===== config.mk =====
export PLATFORM = asap7
export DESIGN_NAME = mac_stop_fetch_mult
export DESIGN_NICKNAME = d
export VERILOG_FILES = /design/src/rtl/mac_stop_pkg.sv /design/src/rtl/mac_stop_mul_pipe.sv /design/src/rtl/mac_stop_fetch_mult.sv
export SDC_FILE = /design/constraint.sdc
export NUM_CORES = 2
export LEC_CHECK = 0
export BUFFER_PORTS_ARGS = -buffer_cell BUFx2_ASAP7_75t_R
export CAP_MARGIN = 20
export CORE_MARGIN = 1.2
export CORE_UTILIZATION = 47
export CORNER = WC
export DETAILED_ROUTE_END_ITERATION = 6
export PLACE_DENSITY = 0.77
export SYNTH_ARGS = -nofsm -noshare
export SYNTH_HDL_FRONTEND = slang
export SYNTH_HIERARCHICAL = 1
export SYNTH_MINIMUM_KEEP_SIZE = 0
export SYNTH_SLANG_ARGS = --single-unit
export TNS_END_PERCENT = 50

===== constraint.sdc =====
# times in ps, capacitances in fF
create_clock -name clk -period 2290 [get_ports clk]
set_input_delay 229 -clock clk [delete_from_list [all_inputs] [get_ports clk]]
set_output_delay 229 -clock clk [all_outputs]
set_load 1 [all_outputs]

===== src/rtl/mac_stop_pkg.sv =====
// -----------------------------------------------------------------------------
// mac_stop_pkg
// Shared definitions for the MAC-stop fetch/multiply stage:
//   - default matrix dimensions (M, K, N) and element width (DW)
//   - fetch FSM state encoding (IDLE / RUN / DRAIN)
// No ports (package).
// -----------------------------------------------------------------------------
package mac_stop_pkg;

   localparam int DEF_M  = 4;
   localparam int DEF_K  = 4;
   localparam int DEF_N  = 4;
   localparam int DEF_DW = 32;

   // IDLE is encoded as zero so a cleared state register is the idle state.
   typedef enum logic [1:0] {
      ST_IDLE  = 2'd0,
      ST_RUN   = 2'd1,
      ST_DRAIN = 2'd2
   } state_t;

endpackage


===== src/rtl/mac_stop_mul_pipe.sv =====
// -----------------------------------------------------------------------------
// mac_stop_mul_pipe
// Two-stage read/multiply pipeline behind the matrix RAMs.
//   Stage 1 (cycle after issue): tags the read in flight with its i/j/k.
//   Stage 2 (cycle after that):  registers data_a*data_b with the tag and
//                                 raises o_mult_done_reg for one cycle.
// Ports:
//   clk, reset          clock, synchronous active-high reset
//   i_issue             a RAM read was issued this cycle
//   i_i / i_j / i_k     loop indices of that read
//   i_data_a / i_data_b RAM read data (valid the cycle after i_issue)
//   o_product_reg       registered product, 2*DW bits
//   o_i / o_j / o_k     indices belonging to o_product_reg
//   o_mult_done_reg     o_product_reg is new this cycle
//   o_pending           a read or product is still in the pipeline
// Build option: MAC_FETCH_SIGNED_EN selects a two's complement multiply;
// otherwise operands are unsigned.
// -----------------------------------------------------------------------------
module mac_stop_mul_pipe #(
   parameter int IW = 2,
   parameter int JW = 2,
   parameter int KW = 2,
   parameter int DW = 32
) (
   input  logic            clk,
   input  logic            reset,
   input  logic            i_issue,
   input  logic [IW-1:0]   i_i,
   input  logic [JW-1:0]   i_j,
   input  logic [KW-1:0]   i_k,
   input  logic [DW-1:0]   i_data_a,
   input  logic [DW-1:0]   i_data_b,
   output logic [2*DW-1:0] o_product_reg,
   output logic [IW-1:0]   o_i,
   output logic [JW-1:0]   o_j,
   output logic [KW-1:0]   o_k,
   output logic            o_mult_done_reg,
   output logic            o_pending
);

   logic            r_v1;
   logic [IW-1:0]   r_i1;
   logic [JW-1:0]   r_j1;
   logic [KW-1:0]   r_k1;
   logic [2*DW-1:0] w_product;

`ifdef MAC_FETCH_SIGNED_EN
   // Both operands signed: the 2*DW context sign-extends them before multiplying.
   assign w_product = $signed(i_data_a) * $signed(i_data_b);
`else
   assign w_product = {{DW{1'b0}}, i_data_a} * {{DW{1'b0}}, i_data_b};
`endif

   // NOTE: state registers use non-blocking assignments so every register
   // samples the pre-edge value of the others, modelling real flip-flops.
   always_ff @(posedge clk) begin
      if (reset) begin
         r_v1            <= 1'b0;
         r_i1            <= '0;
         r_j1            <= '0;
         r_k1            <= '0;
         o_product_reg   <= '0;
         o_i             <= '0;
         o_j             <= '0;
         o_k             <= '0;
         o_mult_done_reg <= 1'b0;
      end else begin
         r_v1            <= i_issue;
         o_mult_done_reg <= r_v1;
         if (i_issue) begin
            r_i1 <= i_i;
            r_j1 <= i_j;
            r_k1 <= i_k;
         end
         // RAM data is valid exactly while r_v1 is set; product and tag hold otherwise.
         if (r_v1) begin
            o_product_reg <= w_product;
            o_i           <= r_i1;
            o_j           <= r_j1;
            o_k           <= r_k1;
         end
      end
   end

   assign o_pending = r_v1 | o_mult_done_reg;

endmodule


===== src/rtl/mac_stop_fetch_mult.sv =====
// -----------------------------------------------------------------------------
// mac_stop_fetch_mult
// Upstream stage of the MAC-stop accumulator. Walks i<M, j<N, k<K (k
// innermost), reads A[i][k] and B[k][j] from synchronous RAMs and emits the
// registered product with its indices and a one-cycle mult_done_reg pulse.
// Ports:
//   clk, reset               clock, synchronous active-high reset
//   start                    begin a full pass (IDLE only)
//   stall                    suppress read issue this cycle
//   a_row_addr/a_col_addr    A RAM address (i, k)
//   b_row_addr/b_col_addr    B RAM address (k, j)
//   mem_re                   read enable to both RAMs
//   data_a / data_b          RAM read data, one cycle after mem_re
//   product_reg              registered product (2*DW)
//   matrix_*_counter_reg     i/k/k/j of product_reg
//   mult_done_reg            product_reg valid this cycle
//   busy                     RUN or DRAIN
//   fetch_done               one-cycle pulse at end of pass
// Build option: MAC_FETCH_SIGNED_EN (signed multiply, see mac_stop_mul_pipe).
// -----------------------------------------------------------------------------
module mac_stop_fetch_mult
   import mac_stop_pkg::*;
#(
   parameter int M                      = DEF_M,
   parameter int K                      = DEF_K,
   parameter int N                      = DEF_N,
   parameter int DATA_WIDTH_INIT_MATRIX = DEF_DW
) (
   input  logic                                  clk,
   input  logic                                  reset,
   input  logic                                  start,
   input  logic                                  stall,
   output logic [$clog2(M)-1:0]                  a_row_addr,
   output logic [$clog2(K)-1:0]                  a_col_addr,
   output logic [$clog2(K)-1:0]                  b_row_addr,
   output logic [$clog2(N)-1:0]                  b_col_addr,
   output logic                                  mem_re,
   input  logic [DATA_WIDTH_INIT_MATRIX-1:0]     data_a,
   input  logic [DATA_WIDTH_INIT_MATRIX-1:0]     data_b,
   output logic [2*DATA_WIDTH_INIT_MATRIX-1:0]   product_reg,
   output logic [$clog2(M)-1:0]                  matrix_a_row_addr_counter_reg,
   output logic [$clog2(K)-1:0]                  matrix_a_col_addr_counter_reg,
   output logic [$clog2(K)-1:0]                  matrix_b_row_addr_counter_reg,
   output logic [$clog2(N)-1:0]                  matrix_b_col_addr_counter_reg,
   output logic                                  mult_done_reg,
   output logic                                  busy,
   output logic                                  fetch_done
);

   localparam int IW = $clog2(M);
   localparam int JW = $clog2(N);
   localparam int KW = $clog2(K);
   localparam logic [IW-1:0] I_LAST = IW'(M - 1);
   localparam logic [JW-1:0] J_LAST = JW'(N - 1);
   localparam logic [KW-1:0] K_LAST = KW'(K - 1);

   state_t        r_state;
   state_t        w_state_nxt;
   logic [IW-1:0] r_i;
   logic [JW-1:0] r_j;
   logic [KW-1:0] r_k;
   logic          w_issue;
   logic          w_last;
   logic          w_pending;
   logic [KW-1:0] w_out_k;

   assign w_last = (r_i == I_LAST) && (r_j == J_LAST) && (r_k == K_LAST);

   always_ff @(posedge clk) begin
      if (reset) begin
         r_state <= ST_IDLE;
         r_i     <= '0;
         r_j     <= '0;
         r_k     <= '0;
      end else begin
         r_state <= w_state_nxt;
         if (r_state == ST_IDLE && start) begin
            r_i <= '0;
            r_j <= '0;
            r_k <= '0;
         end else if (w_issue) begin
            // k innermost, then j, then i; each wraps so the next pass starts at 0.
            if (r_k == K_LAST) begin
               r_k <= '0;
               if (r_j == J_LAST) begin
                  r_j <= '0;
                  r_i <= (r_i == I_LAST) ? '0 : r_i + 1'b1;
               end else begin
                  r_j <= r_j + 1'b1;
               end
            end else begin
               r_k <= r_k + 1'b1;
            end
         end
      end
   end

   // NOTE: every signal written here gets a default first, so no path through
   // the case statement leaves a value unassigned and no latch is inferred.
   always_comb begin
      w_state_nxt = r_state;
      w_issue     = 1'b0;
      fetch_done  = 1'b0;
      case (r_state)
         ST_IDLE: begin
            if (start) w_state_nxt = ST_RUN;
         end
         ST_RUN: begin
            if (!stall) begin
               w_issue = 1'b1;
               if (w_last) w_state_nxt = ST_DRAIN;
            end
         end
         ST_DRAIN: begin
            // Pass ends only once the last product has left the pipeline.
            if (!w_pending) begin
               fetch_done  = 1'b1;
               w_state_nxt = ST_IDLE;
            end
         end
         default: w_state_nxt = ST_IDLE;
      endcase
   end

   assign mem_re     = w_issue;
   assign busy       = (r_state != ST_IDLE);
   assign a_row_addr = r_i;
   assign a_col_addr = r_k;
   assign b_row_addr = r_k;
   assign b_col_addr = r_j;

   mac_stop_mul_pipe #(
      .IW (IW),
      .JW (JW),
      .KW (KW),
      .DW (DATA_WIDTH_INIT_MATRIX)
   ) u_pipe (
      .clk             (clk),
      .reset           (reset),
      .i_issue         (w_issue),
      .i_i             (r_i),
      .i_j             (r_j),
      .i_k             (r_k),
      .i_data_a        (data_a),
      .i_data_b        (data_b),
      .o_product_reg   (product_reg),
      .o_i             (matrix_a_row_addr_counter_reg),
      .o_j             (matrix_b_col_addr_counter_reg),
      .o_k             (w_out_k),
      .o_mult_done_reg (mult_done_reg),
      .o_pending       (w_pending)
   );

   assign matrix_a_col_addr_counter_reg = w_out_k;
   assign matrix_b_row_addr_counter_reg = w_out_k;

endmodule


Word-level counts from Yosys, hierarchy flattened
Cells that the tools add are included.

operators by class
  div/mod/pow operators = 0
  $lt $le $gt $ge = 0
  mux-type cells = 12
  multipliers = 1
  bitwise operators = 1
  eq/ne operators = 9
  reduce and logical (&&, ||, !) cells = 9
  shift operators = 0
  add/sub/neg operators = 3

operators with widths
  kind                                                 number
  multiplier 32 x 32 -> 64 bit                         1
  two-way mux 2 bit                                    7
  equality test 2 bit, second input constant           4
  inequality test 2 bit, second input constant         4
  adder 2 x 1 -> 2 bit, second input constant          3
  case mux 2 bit (3 select lines)                      1
  two-way mux 1 bit                                    4
  AND reduction 4 bit                                  1
  logical AND 1 bit                                    3
  AND reduction 3 bit                                  1
  equality test 2 x 1 -> 1 bit, second input constant  1
  zero test 2 bit                                      1
  AND reduction 2 bit                                  1
  nonzero test 2 bit                                   1
  OR reduction 2 bit                                   1
  OR 1 bit                                             1

storage, ports and cells
  input port bits = 68
  bits in latches = 0
  ROM bits = 0
  register bits after elaboration = 86
  memories kept = 0
  RAM bits = 0

Longest topological paths before layout
  word-level depth = 6
  mapped depth = 33
  mapped depth without buffers = 29

Modules after synthesis
Netlist, hierarchy kept.

modules (own cells, without submodules)
  module               cells each  instances  sequential area each (um^2)  area an instance (um^2)
  mac_stop_mul_pipe    5157        1          22.745                       524.005
  mac_stop_fetch_mult  53          1          2.333                        6.124

Worst setup path before layout
No wires, ideal clock.

  kind = input -> register
  start = in data_a[0]
  end = reg u_pipe.o_product_reg[61]
  required time = 2261.7 ps
  buffers on the path = 4
  setup slack = 616.0 ps
  data arrival time = 1645.8 ps
  stages on the path = 28
  cells stage by stage = BUFx3 > BUFx2 > BUFx2 > BUFx2 > AND2x2 > FAx1 > INVx1 > FAx1 > OR3x1 > INVx1 > FAx1 > XOR2x2 > FAx1 > INVx1 > FAx1 > INVx1 > FAx1 > XOR2x2 > AND2x2 > AND3x1 > INVx1 > OA211x2 > OAI21x1 > AO221x1 > OA21x2 > AND4x1 > AO21x1 > OA21x2

on the way
  word-level cells in the longest chain between the ends = 1

RTL lines
  what                          line                       source
  start: declaration            mac_stop_fetch_mult.sv:38  input logic [DATA_WIDTH_INIT_MATRIX-1:0] data_a,
  multiplier 32 x 32 -> 64 bit  mac_stop_mul_pipe.sv:51    assign w_product = {{DW{1'b0}}, i_data_a} * {{DW{1'b0}}, i_data_b};
  end signal: assignment        mac_stop_mul_pipe.sv:77    o_product_reg <= w_product;
  end: declaration              mac_stop_mul_pipe.sv:33    output logic [2*DW-1:0] o_product_reg,

Every way passes these cells.
A chain may end at the register's enable or synchronous reset.

Worst setup path after layout
  start = in data_b[8]
  end = reg u_pipe.o_product_reg[63]

on the way
  word-level cells in the longest chain between the ends = 1

RTL lines
  what                          line                       source
  start: declaration            mac_stop_fetch_mult.sv:39  input logic [DATA_WIDTH_INIT_MATRIX-1:0] data_b,
  multiplier 32 x 32 -> 64 bit  mac_stop_mul_pipe.sv:51

Every way passes these cells.

==> results.md <==
* Syn avg cell area at ~0.10 sq um
* Path type of the worst min-delay path: register to register
* Layout cell share with drive strength beyond 1 at a little over a third
* Final wirelength at 11500 um
* Wirelength per Cell at 2.12 um
* Clock sinks at 86
* Clock latency on the worst-skew pair at just over 80 ps
* Placed instance area at roughly 530 sq um
* Core Box Area at 1110 sq um
* M3 routed WL at 5800 um
* Final nets at 6054
* Max reg flops at 64
* Cell area after layout at 534 sq um
* Relative slew slack at 17.5%
* First-pass GRT wire length at ~19000 um
* Vias per Instance at between 6 and 7
* GPL Wtd Cong at ~0.63
* Global-route usage over all layers at 11.0%
* Setup crit start: data_b[8]
* FF+latch area at 25.1 sq um
* Vias at about 36000
* Setup Total Neg Slack at 0 ps
* Synthesized Nets at approximately 6200
* Largest net degree at the start of global routing at between 50 and 60
* Final HPWL DP at ~9700 um
* Initial Util at between 40% and 50%
* Die height at about 36 um
* RSZ-0062 raised after global routing: false
* Diode count at 0
* Yosys warning count at 33
* Final hold vios at 0
* Crit-path max FO at 18
* Iter 0 DRT Violations at between 900 and 1000
* Ports at between 150 and 200
* Post-layout min period at about 1800 ps
* Worst Hold Launch: u_pipe/o_product_reg[16]$_SDFFE_PP0P_
* Cells after Synth at around 5200
* H-tree depth at 3
* Unique masters post-synth at 40
* Final setup viols at 0
* Startpoint Class: input port
* Fin crit share at 76.5%
* Highest metal used: M6
* Grt ovf at 0
* DIE AREA at 1290 sq um
* Rows at ~120
* Hold_buf cts at 0
* Yosys reg bits at between 80 and 90
* Clock-pin transition on the worst setup and hold timing paths at approximately 25 ps
* Area of the multi-input gates at ~410 sq um
* Max Freq at 571 MHz
* DRC violations left at 0
* Max-cap violations at 0
* Fillers at 5567
* Post_cts resized at 0
* WP data arrival at between 1500 and 2000 ps
* Synthesized area at 530 sq um
* P&R area growth vs syn at 0.676%
* CP Capture Type: register
* Ys flop type: DFFHQNx1
* Die W at around 36 um
* Vias in the first global route at approximately 37000
* Slew Limit Fails at 0
* Worst-case clock buffer depth at 2
* Inserted Clock Buffers at 9
* Final core occ at a little under half
* Root Driver: BUFx8
* CP required at 2348 ps
* Crit path kind: input port to register
* Worst-Margin Slew at between 200 and 300 ps
* CTS tree: built
* FFs w/ async S/R, synth at 0%
* Reg2reg start: u_pipe/r_v1$_SDFF_PP0_
* Skew final at approximately 5.2 ps
* Antenna-violating nets left at 0
* Routed length on M2 at between 3000 and 4000 um
* Setup bufs post-CTS at 0
* Sequential area share after synthesis at under 10%
* M4 wire length at between 1500 and 2000 um
* DR pass1 iterations at 4
* I/O Buffers at 151
* Status: completed
[worst max-delay path, cell delays in order]
cell and delay [ps]:
BUFx2 68, BUFx2 100, AND2x2 54, FAx1 69, INVx1 31, FAx1 65, INVx1 30, FAx1 77
INVx1 34, FAx1 118, XOR2x2 75, FAx1 60, INVx1 30, FAx1 64, INVx1 29, FAx1 177
XOR2x2 73, AND2x2 38, AND2x2 36, AO21x1 38, NAND2x1 22, AND4x1 53, OAI21x1 31, NAND2x1 36
OA21x2 51, OA21x2 41, XNOR2x1 31, OA211x2 39
[cell usage after synthesis (4+ instances only)]
cell	count	area, sq um
XNOR2x1	5	0.875
AO21x2	4	0.408
OR5x1	6	0.700
NAND2x1	190	16.6
OAI21x1	31	3.62
OA211x2	61	7.12
XOR2x2	132	21.2
AO221x1	9	1.31
AND3x1	62	5.42
OR4x1	14	1.43
DFFHQNx1	86	25.1
AOI21x1	20	2.33
XNOR2x2	166	26.6
FAx1	883	180
AO22x1	5	0.656
OR3x1	43	3.76
OA21x2	78	7.96
AND2x2	1049	91.8
AO32x1	6	0.700
BUFx2	290	21.1
INVx1	1712	74.9
OR2x2	78	6.82
AO21x1	80	7.00
BUFx6f	5	0.729
AND4x1	21	2.14
NOR2x1	86	7.52
MAJx2	63	8.27
[routing by layer]
metal,track usage (%),up-vias
M7,0,-
M6,0,0
M5,1.36,10
M4,3.33,204
M3,22.8,3068
M2,26.1,20800
M1,-,12300
[cell type report]
class,instances,share of cell area (%)
Multi-Input combinational cell,3115,76.5
Inverter,1712,14.0
Sequential cell,86,4.70
Timing Repair Buffer,179,2.47
Tap cell,308,1.68
Clock buffer,12,0.481
Clock inverter,4,0.158
[cells by family (layout without fill, tap and decap cells)]
kind of cell    Yosys count  in the layout  share of synthesized area, %
flops                    86             86                          4.73
buf+inv                2009           1907                          18.3
xor+xnor                305            305                          9.25
fa+ha+maj               946            946                          35.6
simple gates           1555           1555                          25.8
compound gates          309            309                          6.34
[placed cells by master (no fill, tap or decap), drive strengths merged, types with 61 or more instances in the layout]
cell,netlist,layout
INV,1712,1714
AND2,1049,1049
FA,883,883
BUF,297,191
NAND2,190,190
XNOR2,171,171
XOR2,134,134
NOR2,86,86
DFFHQN,86,86
AO21,84,84
OA21,78,78
OR2,78,78
MAJ,63,63
AND3,63,63
OA211,61,61
[through the flow]
step / setup WS [ps] / instances / hold WS (ps)
after floorplan: 616 / 5210 / 94.9
after global placement: 475 / 5400 / 98.2
after detailed placement: 456 / 5400 / 100
after CTS: 549 / 5416 / 101
after global routing: 464 / 5416 / 104
final: 538 / 5416 / 99.6
[worst paths after layout]
| path | end | slack, ps | depth (start not counted) |
|---|---|---|---|
| worst max-delay path | u_pipe/o_product_reg[63]$_SDFFE_PP0P_ | 538 | 28 |
| worst min-delay path | u_pipe/o_product_reg[16]$_SDFFE_PP0P_ | 100 | 2 |
| worst max register to register | u_pipe/o_i[1]$_SDFFE_PP0P_ | 1736 | 4 |
| worst min register to register | u_pipe/o_product_reg[16]$_SDFFE_PP0P_ | 100 | 2 |
Power is left out: the tool's default activity adds up to more than one toggle a clock period on the data nets, which glitch-free logic cannot reach.
